--- src/rtl/preadd_sequencer_pkg.sv ---
// Shared opcode constants and the opcode-to-INMODE translation
// for the dual A/D pre-adder scheduler.
package preadd_sequencer_pkg;

    localparam logic [1:0] OP_A   = 2'b00;
    localparam logic [1:0] OP_DPA = 2'b01;
    localparam logic [1:0] OP_DMA = 2'b10;
    localparam logic [1:0] OP_D   = 2'b11;

    // inmode[0] stays 0 so the multiplier always sees the A2 register.
    function automatic logic [3:0] op_to_inmode(input logic [1:0] op);
        logic [3:0] im;
        im = 4'b0000;
        case (op)
            OP_A:    im = 4'b0000;
            OP_DPA:  im = 4'b0100;
            OP_DMA:  im = 4'b1100;
            OP_D:    im = 4'b0110;
            default: im = 4'b0000;
        endcase
        return im;
    endfunction

endpackage

--- src/rtl/preadd_sequencer_arb.sv ---
// Two-way round-robin arbiter; the priority pointer moves to the
// losing requester after every issue.
module rr_arb2 (
    input  logic clk,
    input  logic rst_n,
    input  logic req0_i,
    input  logic req1_i,
    input  logic advance_i,
    output logic issue_o,
    output logic win_o,
    output logic gnt0_o,
    output logic gnt1_o
);

    logic ptr_q;
    logic ptr_d;

    always_comb begin
        issue_o = (req0_i | req1_i) & advance_i;
        // ptr=0: 0 wins if requesting; ptr=1: 1 wins if requesting.
        win_o   = ptr_q ? req1_i : ~req0_i;
        gnt0_o  = issue_o & ~win_o;
        gnt1_o  = issue_o & win_o;
        ptr_d   = issue_o ? ~win_o : ptr_q;
    end

    always_ff @(posedge clk or negedge rst_n) begin
        if (!rst_n) begin
            ptr_q <= 1'b0;
        end else begin
            ptr_q <= ptr_d;
        end
    end

endmodule

--- src/rtl/preadd_sequencer.sv ---
// Two-requester scheduler for the A/D pre-adder datapath: arbitration,
// operand mux, INMODE register, enables and result-latency tracking.
module preadd_sequencer
    import preadd_sequencer_pkg::*;
#(
    parameter int A_WIDTH = 30,
    parameter int D_WIDTH = 25,
    parameter int AD_REG  = 1
) (
    input  logic               clk,
    input  logic               rst_n,
    input  logic               req0,
    input  logic [1:0]         op0,
    input  logic [A_WIDTH-1:0] a0,
    input  logic [D_WIDTH-1:0] d0,
    output logic               gnt0,
    input  logic               req1,
    input  logic [1:0]         op1,
    input  logic [A_WIDTH-1:0] a1,
    input  logic [D_WIDTH-1:0] d1,
    output logic               gnt1,
    input  logic               hold,
    input  logic               flush,
    output logic [A_WIDTH-1:0] a,
    output logic [D_WIDTH-1:0] d,
    output logic [3:0]         inmode,
    output logic               cea1,
    output logic               cea2,
    output logic               ced,
    output logic               cead,
    output logic               rsta,
    output logic               rstd,
    output logic               res_valid,
    output logic               res_tag,
    output logic               busy
);

    logic       issue;
    logic       win;
    logic       run;
    logic [3:0] inmode_q, inmode_d;
    logic       s1_valid_q, s1_valid_d;
    logic       s1_tag_q, s1_tag_d;
    logic       s2_valid_q, s2_valid_d;
    logic       s2_tag_q, s2_tag_d;

    rr_arb2 u_arb (
        .clk       (clk),
        .rst_n     (rst_n),
        .req0_i    (req0),
        .req1_i    (req1),
        .advance_i (~hold & ~flush),
        .issue_o   (issue),
        .win_o     (win),
        .gnt0_o    (gnt0),
        .gnt1_o    (gnt1)
    );

    assign run = ~hold & ~flush;

    always_comb begin
        a        = '0;
        d        = '0;
        inmode_d = inmode_q;
        if (issue) begin
            a        = win ? a1 : a0;
            d        = win ? d1 : d0;
            inmode_d = op_to_inmode(win ? op1 : op0);
        end
    end

    // Stage advance: flush clears, hold freezes, otherwise shift by one.
    always_comb begin
        s1_valid_d = s1_valid_q;
        s1_tag_d   = s1_tag_q;
        s2_valid_d = s2_valid_q;
        s2_tag_d   = s2_tag_q;
        if (flush) begin
            s1_valid_d = 1'b0;
            s2_valid_d = 1'b0;
        end else if (!hold) begin
            s1_valid_d = issue;
            s1_tag_d   = issue ? win : s1_tag_q;
            s2_valid_d = (AD_REG != 0) ? s1_valid_q : 1'b0;
            s2_tag_d   = (AD_REG != 0) ? s1_tag_q : s2_tag_q;
        end
    end

    always_ff @(posedge clk or negedge rst_n) begin
        if (!rst_n) begin
            inmode_q   <= 4'b0000;
            s1_valid_q <= 1'b0;
            s1_tag_q   <= 1'b0;
            s2_valid_q <= 1'b0;
            s2_tag_q   <= 1'b0;
        end else begin
            inmode_q   <= inmode_d;
            s1_valid_q <= s1_valid_d;
            s1_tag_q   <= s1_tag_d;
            s2_valid_q <= s2_valid_d;
            s2_tag_q   <= s2_tag_d;
        end
    end

    always_comb begin
        inmode = inmode_q;
        cea1   = 1'b0;
        cea2   = issue;
        ced    = issue;
        rsta   = flush;
        rstd   = flush;
        busy   = s1_valid_q | s2_valid_q;
        if (AD_REG != 0) begin
            cead      = s1_valid_q & run;
            res_valid = s2_valid_q & run;
            res_tag   = s2_tag_q;
        end else begin
            cead      = 1'b0;
            res_valid = s1_valid_q & run;
            res_tag   = s1_tag_q;
        end
    end

endmodule

--- config.mk ---
export PLATFORM = ihp-sg13g2
export DESIGN_NAME = preadd_sequencer
export DESIGN_NICKNAME = d
export VERILOG_FILES = /design/src/rtl/preadd_sequencer_pkg.sv /design/src/rtl/preadd_sequencer_arb.sv /design/src/rtl/preadd_sequencer.sv
export SDC_FILE = /design/constraint.sdc
export NUM_CORES = 1
export LEC_CHECK = 0
export ABC_AREA = 1
export BUFFER_PORTS_ARGS = -buffer_cell sg13g2_buf_2
export CORE_ASPECT_RATIO = 0.8
export CORE_MARGIN = 20
export CORE_UTILIZATION = 39
export CTS_CLUSTER_DIAMETER = 200
export DETAILED_ROUTE_END_ITERATION = 7
export PLACE_DENSITY_LB_ADDON = 0.08
export SLEW_MARGIN = 25
export SYNTH_ARGS = -nofsm -noshare
export SYNTH_HDL_FRONTEND = slang
export SYNTH_SLANG_ARGS = --single-unit
--- constraint.sdc ---
create_clock -name clk -period 1.8 [get_ports clk]
set_input_delay 0.36 -clock clk [delete_from_list [all_inputs] [get_ports clk]]
set_output_delay 0.36 -clock clk [all_outputs]
set_load 0.02 [all_outputs]
==> results of run 1 <==
## cells in the mapped netlist, drive strengths merged
| library cell | instances |
|---|---|
| tielo | 1 |
| dfrbpq | 8 |
| inv | 67 |
| nand3 | 9 |
| buf | 17 |
| nor2 | 3 |
| a21oi | 4 |
| nand2 | 74 |
| o21ai | 58 |
## final cells by class
type	instances	area (um^2)	share of cell area, %
Timing Repair Buffer	207	1950	47.1
Multi-Input combinational cell	148	1370	33.0
Sequential cell	8	392	9.45
Inverter	67	377	9.10
Clock buffer	3	43.5	1.05
Tie cell	2	14.5	0.350
## layer usage
layer   up-vias  wire, um
Metal3       18      4400
Metal4        0       105
Metal5        -         0
Metal2      784      5440
Metal1     1104         -
## sequential cells by signal (all words and copies together) (netlist names)
| signal | cells |
|---|---|
| s1_valid_q | 1 |
| res_tag | 1 |
| s1_tag_q | 1 |
| u_arb.ptr_q | 1 |
| inmode | 3 |
| s2_valid_q | 1 |
## worst register-to-register path: stages, from the launching register on
cell      delay (ps)
dfrbpq_1         190
inv_1             70
nand2_1           80
nand3_1          130
nand2_1           90
nand3_1           90
nand2_1           40
## cells by family (layout without fill, tap and decap cells)
group	after synthesis	count (layout)	synth area share (%)
compound gates	62	62	23.2
buf+inv	84	277	28.1
flops	8	8	16.0
other cells	1	2	0.296
simple gates	86	86	32.5
## stage by stage
stage / utilization [%] / area [um^2]
4_1_cts: 69.0 / 4140
6_report: 69.0 / 4150
3_3_place_gp: 68.2 / 4100
3_5_place_dp: 68.2 / 4100
2_1_floorplan: - / 2460
5_1_grt: 69.0 / 4150
## final timing paths
path,start,endpoint,slack (ps),cells past startpoint
max in group asynchronous,rst_n,s2_valid_q,1330,1
setup reg to reg,u_arb.ptr_q,inmode[1],1000,6
hold / removal,res_tag,res_tag,290,2
setup / recovery,hold,a[2],120,11
hold reg to reg,res_tag,res_tag,290,2
min in group asynchronous,rst_n,inmode[1],450,1
## where the power goes
part,internal (mW),switching (mW),total (mW)
combinational,0.185,0.230,0.415
sequential,0.280,0.00913,0.289
clock,0.0609,0.0391,0.100
## timing repair
item | CTS | global route
endpoints found under the setup margin | 0 | 5
hold buffers | 0 | 0
resized for setup | 0 | 1
==> flow_summary.toml, run 1 <==
[critical_path]
timing.critical_path.max_delay_family = "buffers and inverters"
cp.required_ps = 1440
crit_buf_inv = 6
path_cells = "buf_2, inv_2, nand2_2, a21oi_2, inv_4, nor2_2, buf_8, buf_1, nand2_1, o21ai_1, buf_2"
worst_ep_arrival_time_ps = 1320
critPathCaptureType = "primary output"
cpMaxStageDelayCell = "buf_1"
crit_top_cell = "buf_2"
worst-setup-path-type = "in -> out"
cp-start-kind = "primary input"
cpPeakStageDelay_ps = 150
critPathMaxFanout = 7

[placed_design]
dp_slack_ps = 104
dpl.cell_count = 432
port_buffers = 187
hpwl_um = 9100
place_congestion = 0.646

[grt]
grt_start_max_net_pins = 9
grt_util_all_layers_pct = 9.10
metal4_usage_pct = 0
grt_pass1_vias = 1958
metal3_usage_pct = 14.6
metal2_usage_pct = 22.7
grt_pass1_wl_um = 14100
antenna_found_initial = 0
grt-busiest-layer = "Metal2"
grt-ovfl-total = 0

[power]
leakage_nw = 144
totalPowerFinal_uw = 804
power_density_nw_per_um2 = 194
peakVddDrop_uv = 2270

[timing]
period_share_pct = 93.3
slew_violations = 0
setup_viol = 0
finalHoldViolations = 0
finalSetupTns_ps = 0
drv_fanout = 0
skew_ps = 1.64
period_needed_ps = 1680
fmax_mhz = 595
timing.hold.ws_ps = 293
max_slew_margin_pct = 94.2
rsz0062_at_grt = "no"
setup_ws_ps = 120
worstMarginPinSlew_ps = 145

[clock_network]
cts_root_buf = "buf_4"
cts.clk_slew.worst_paths_ps = 30
cts.sinks = 8
numCtsBuffers = 3
cts_setup_buffers = 0
cts_max_path_buffers = 2
cts_tree = "built"
insertion_delay_ps = 160
htreeDepth = 1

[die]
dieHeight_um = 111
rows = 18
ios = 190
die_w_um = 129
dieArea_um2 = 14300
initial_utilization_pct = 40.8
nWellTaps = 0
coreArea_um2 = 6010

[final_layout]
antenna_cells = 0
instances_no_fill = 435
final_nets = 557
final_common_cell = "buf_2"
drive_above_1_share_pct = 57.7
fillers = 363
layout_common_cells = "189 x buf_2, 64 x inv_1, 58 x o21ai_1"
syn_to_final_growth_pct = 69.1

[logic_synthesis]
seq_area_frac_synth_pct = 16.0
synth_top_area_share_pct = 21.4
ys_warn_count = 1
synth_cells = 241
ys_types = 18
ys_top_cells_by_area = "o21ai_1 21%, nand2_2 19%, dfrbpq_1 16%, inv_1 14%, nand2_1 9.5%"
synth_area_per_cell_um2 = 10.2
yosys_register_bits = 8
synth_area_um2 = 2450
synth_largest_area_cell = "o21ai_1"

[min_path]
min_path_type = "reg -> reg"

[drt]
drt_iter0_markers = 90
ant_nets = 0
dr.pass1.iters = 4
wl_per_cell_um = 22.9
finalWirelength_um = 9950
drc = 0
vias = 1906
vias_per_cell = 4.38

[flow_run]
max_cap_viol_count = 0

[run_status]
status = "finished, final reports clean"
Power figures use the tool's default switching activity.
==> run 2: changes to the inputs <==
--- a/config.mk
+++ b/config.mk
@@ -13,6 +13,7 @@
 export CTS_CLUSTER_DIAMETER = 200
 export DETAILED_ROUTE_END_ITERATION = 7
 export PLACE_DENSITY_LB_ADDON = 0.08
+export RECOVER_POWER = 50
 export SLEW_MARGIN = 25
 export SYNTH_ARGS = -nofsm -noshare
 export SYNTH_HDL_FRONTEND = slang
==> flow_summary.toml, run 2 (synthesis results as in run 1) <==
[drt]
finalWirelength_um = 9890
drt_iter0_markers = 84
drc = 0
route.metal4.wl_um = 270
dr.pass1.iters = 4
wl_per_cell_um = 22.7
vias_per_cell = 4.42
ant_nets = 0
vias = 1921
wl_metal2_um = 5240
wl_metal3_um = 4380

[critical_path]
critPathCaptureType = "primary output"
cp.required_ps = 1440
worst_ep_arrival_time_ps = 1330
worst-setup-path-type = "in -> out"
cp-start-kind = "primary input"
reg2reg_from = "u_arb.ptr_q"
cp-startpoint = "hold"
critPathMaxFanout = 8

[die]
dieArea_um2 = 14300
ios = 190
rows = 18
dieHeight_um = 111
nWellTaps = 0
coreArea_um2 = 6010
initial_utilization_pct = 40.8
die_w_um = 129

[clock_network]
insertion_delay_ps = 160
cts_max_path_buffers = 2
cts_resized = 0
numCtsBuffers = 3
ctsHoldBuffers = 0
cts.clk_slew.worst_paths_ps = 30
cts_setup_buffers = 0
cts_tree = "built"
cts.sinks = 8
htreeDepth = 1
cts_root_buf = "buf_4"

[timing]
finalSetupTns_ps = 0
period_needed_ps = 1690
skew_ps = 1.25
rsz0062_at_grt = "no"
period_share_pct = 93.8
worstMarginPinSlew_ps = 226
finalHoldViolations = 0
timing.hold.ws_ps = 292
max_slew_margin_pct = 91.0
fmax_mhz = 592
setup_viol = 0
drv_fanout = 0
slew_violations = 0

[power]
power_density_nw_per_um2 = 193
internal_power_uw = 517
peakVddDrop_uv = 2450
p_clk_share_pct = 12.5
power.switching_uw = 275
leakage_nw = 143
p_comb_share_pct = 51.0
pwr-share-seq_pct = 36.4
switching_share_pct = 34.8

[grt]
grt-ovfl-total = 0
antenna_found_initial = 0
grt_start_max_net_pins = 9
grt_pass1_wl_um = 14100
grt_util_all_layers_pct = 9.10
grt_pass1_vias = 1958

[final_layout]
syn_to_final_growth_pct = 67.2
antenna_cells = 0
largest_reg_flops = 3
layout_common_cells = "165 x buf_2, 64 x inv_1, 58 x o21ai_1"
final_nets = 557
final_common_cell = "buf_2"
drive_above_1_share_pct = 52.0
fillers = 375

[min_path]
hold_path_startpoint = "res_tag"
min_path_type = "reg -> reg"

[placed_design]
place_congestion = 0.646
port_buffers = 187
hpwl_um = 9100

[flow_run]
max_cap_viol_count = 0

[run_status]
status = "finished, final reports clean"
run 2: cell count changes in the layout (fill, tap and decap cells not counted):
cell	previous run	this run
buf_1	7	31
buf_2	189	165
nand2_1	31	32
nand2_2	43	42
run 2: metal layers:
metal / share of wire, % / vias to the layer above / GRT usage (%)
Metal4: 2.7 / 0 / 0
Metal2: 53 / 782 / 22.7
Metal1: - / 1103 / -
Metal5: 0 / - / 0
Metal3: 44 / 36 / 14.6
run 2: layout make-up:
type	instances	area, um^2	area share, %
clock buffers	3	43.5	1.06
tie cells	2	14.5	0.354
repair buffers	207	1910	46.5
inverters	67	377	9.20
multi-input cells	148	1360	33.3
flip-flops and latches	8	392	9.56
run 2: path summary, 6_finish.rpt:
path,cells past startpoint,to,slack (ps)
worst min register to register,2,res_tag,290
worst max-delay path,9,d[12],110
worst min-delay path,2,res_tag,290
min in group asynchronous,1,inmode[1],550
worst max register to register,6,u_arb.ptr_q,940
max in group asynchronous,1,s2_valid_q,1220
run 2: power groups by stage:
stage	clock network (mW)	logic, mW	registers (mW)
CTS	0.103	0.416	0.289
global route	0.109	0.437	0.291
global placement	0	0.408	0.292
finish	0.0994	0.404	0.289
floorplan	0	0.208	0.302
detailed placement	0	0.413	0.291
run 2: stage by stage:
stage	worst slack (ps)	cells	utilization, %	power (mW)	area (um^2)
2_1_floorplan	245	242	-	0.510	2460
3_3_place_gp	129	432	68.2	0.700	4100
3_5_place_dp	104	432	68.2	0.705	4100
4_1_cts	102	435	69.0	0.808	4140
5_1_grt	13.5	435	68.2	0.838	4100
6_report	112	435	68.2	0.793	4100
run 2: critical path, stage by stage:
cell	delay, ps
buf_1	80
inv_2	30
nand2_2	50
a21oi_2	110
nand2_1	200
buf_4	150
buf_4	100
o21ai_1	90
buf_1	150
==> run 3: changes to the inputs <==
--- a/config.mk
+++ b/config.mk
@@ -14,6 +14,7 @@
 export DETAILED_ROUTE_END_ITERATION = 7
 export PLACE_DENSITY_LB_ADDON = 0.08
 export RECOVER_POWER = 50
+export REMOVE_ABC_BUFFERS = 1
 export SLEW_MARGIN = 25
 export SYNTH_ARGS = -nofsm -noshare
 export SYNTH_HDL_FRONTEND = slang
==> flow_summary.toml, run 3 (synthesis results as in run 1) <==
[placed_design]
port_buffers = 187
place_congestion = 0.630
dpl-instance-area_um2 = 4040
dpl.cell_count = 435
hpwl_um = 9400

[critical_path]
worst_ep_arrival_time_ps = 1320
cp.required_ps = 1440
critPathMaxFanout = 7
cpMaxStageDelayCell = "buf_1"
worst-setup-path-type = "in -> out"
cp-start-kind = "primary input"
path_cells = "buf_2, inv_4, nand2_2, a21oi_2, inv_4, nor2_2, buf_1, buf_1, nand2_1, o21ai_1, buf_2"
critPathCaptureType = "primary output"
r2r_cells = 8
cpPeakStageDelay_ps = 160

[min_path]
min_path_type = "reg -> reg"
worst_hold_path.num_cells = 2

[final_layout]
final_common_cell = "buf_2"
syn_to_final_growth_pct = 65.4
antenna_cells = 0
final_nets = 563
instances_no_fill = 441
largest_reg_flops = 3
final_area_um2 = 4060
layout_common_cells = "163 x buf_2, 64 x inv_1, 58 x o21ai_1"
drive_above_1_share_pct = 48.8

[timing]
rsz0062_at_grt = "no"
finalHoldViolations = 0
max_slew_margin_pct = 90.6
timing.hold.ws_ps = 286
worstMarginPinSlew_ps = 235
period_needed_ps = 1680
drv_fanout = 0
skew_ps = 2.24
setup_viol = 0
period_share_pct = 93.1
slew_violations = 0
fmax_mhz = 597

[drt]
wl_metal3_um = 4770
finalWirelength_um = 10100
wl_per_cell_um = 23.0
vias_per_cell = 4.40
wl_metal2_um = 5310
drc = 0
dr.pass1.iters = 4
drt_iter0_markers = 74
vias = 1939
ant_nets = 0
route.metal4.wl_um = 46

[clock_network]
numCtsBuffers = 3
cts_tree = "built"
insertion_delay_ps = 160
htreeDepth = 1
cts_root_buf = "buf_4"
cts.clk_slew.worst_paths_ps = 40
cts_max_path_buffers = 2
cts.sinks = 8

[grt]
antenna_found_initial = 0
grt_pass1_wl_um = 14100
grt_start_max_net_pins = 9
grt_pass1_vias = 1903
grt_util_all_layers_pct = 9.16
grt-ovfl-total = 0

[die]
coreArea_um2 = 6010
dieHeight_um = 111
ios = 190
initial_utilization_pct = 40.8
die_w_um = 129
dieArea_um2 = 14300
nWellTaps = 0
rows = 18

[power]
totalPowerFinal_uw = 781
power_density_nw_per_um2 = 193
leakage_nw = 145
peakVddDrop_uv = 1990

[flow_run]
max_cap_viol_count = 0

[run_status]
status = "finished, final reports clean"
==> run 3: cell types whose count changed in the layout (fill, tap and decap cells not counted) <==
cell | before | now
buf_8 | 3 | 1
buf_4 | 11 | 4
buf_1 | 31 | 48
buf_2 | 165 | 163
==> run 3: per-stage QoR <==
stage | setup TNS, ps | setup slack (ps) | utilization [%]
4_1_cts | 0 | 53.5 | 68.0
3_5_place_dp | 0 | 59.6 | 67.3
6_report | 0 | 124 | 67.5
5_1_grt | 0 | 23.4 | 67.5
3_3_place_gp | 0 | 111 | 67.3
2_1_floorplan | -31490 | -590 | -
==> run 3: path summary, 6_finish.rpt <==
check                       startpoint           to  slack (ps)
hold reg to reg                res_tag      res_tag         290
setup reg to reg           u_arb.ptr_q  u_arb.ptr_q         740
max in group asynchronous        rst_n    inmode[1]        1210
setup / recovery                 flush        d[15]         120
min in group asynchronous        rst_n   s2_valid_q         560
hold / removal                 res_tag      res_tag         290
==> run 3: area by class of cell <==
type / count / area (um^2)
fill: 367 / 1950
timing repair buffer: 213 / 1870
multi-input combinational: 148 / 1360
sequential: 8 / 392
inverter: 67 / 377
clock buffer: 3 / 43.5
tie: 2 / 14.5
==> run 3: report_power, final <==
group	internal (mW)	switching (mW)	total (mW)
combinational	0.167	0.227	0.394
sequential	0.280	0.00857	0.289
clock	0.0608	0.0378	0.0987
total	0.508	0.273	0.781
==> run 3: worst max-delay path, delay by kind of cell <==
| kind | cells | cell delay [ps] |
|---|---|---|
| compound gates | 2 | 170 |
| buf+inv | 6 | 580 |
| simple gates | 3 | 200 |
==> run 3: layer usage <==
metal,track usage (%),up-vias,share of wire [%]
Metal5,0,-,0
Metal4,0,0,0.45
Metal3,15.3,10,47
Metal2,22.1,814,52
Metal1,-,1115,-
==> run 3: repair_timing <==
action,CTS,global route
hold buffers,0,0
setup buffers,0,3
endpoints found under the setup margin,0,7
resized for setup,0,1
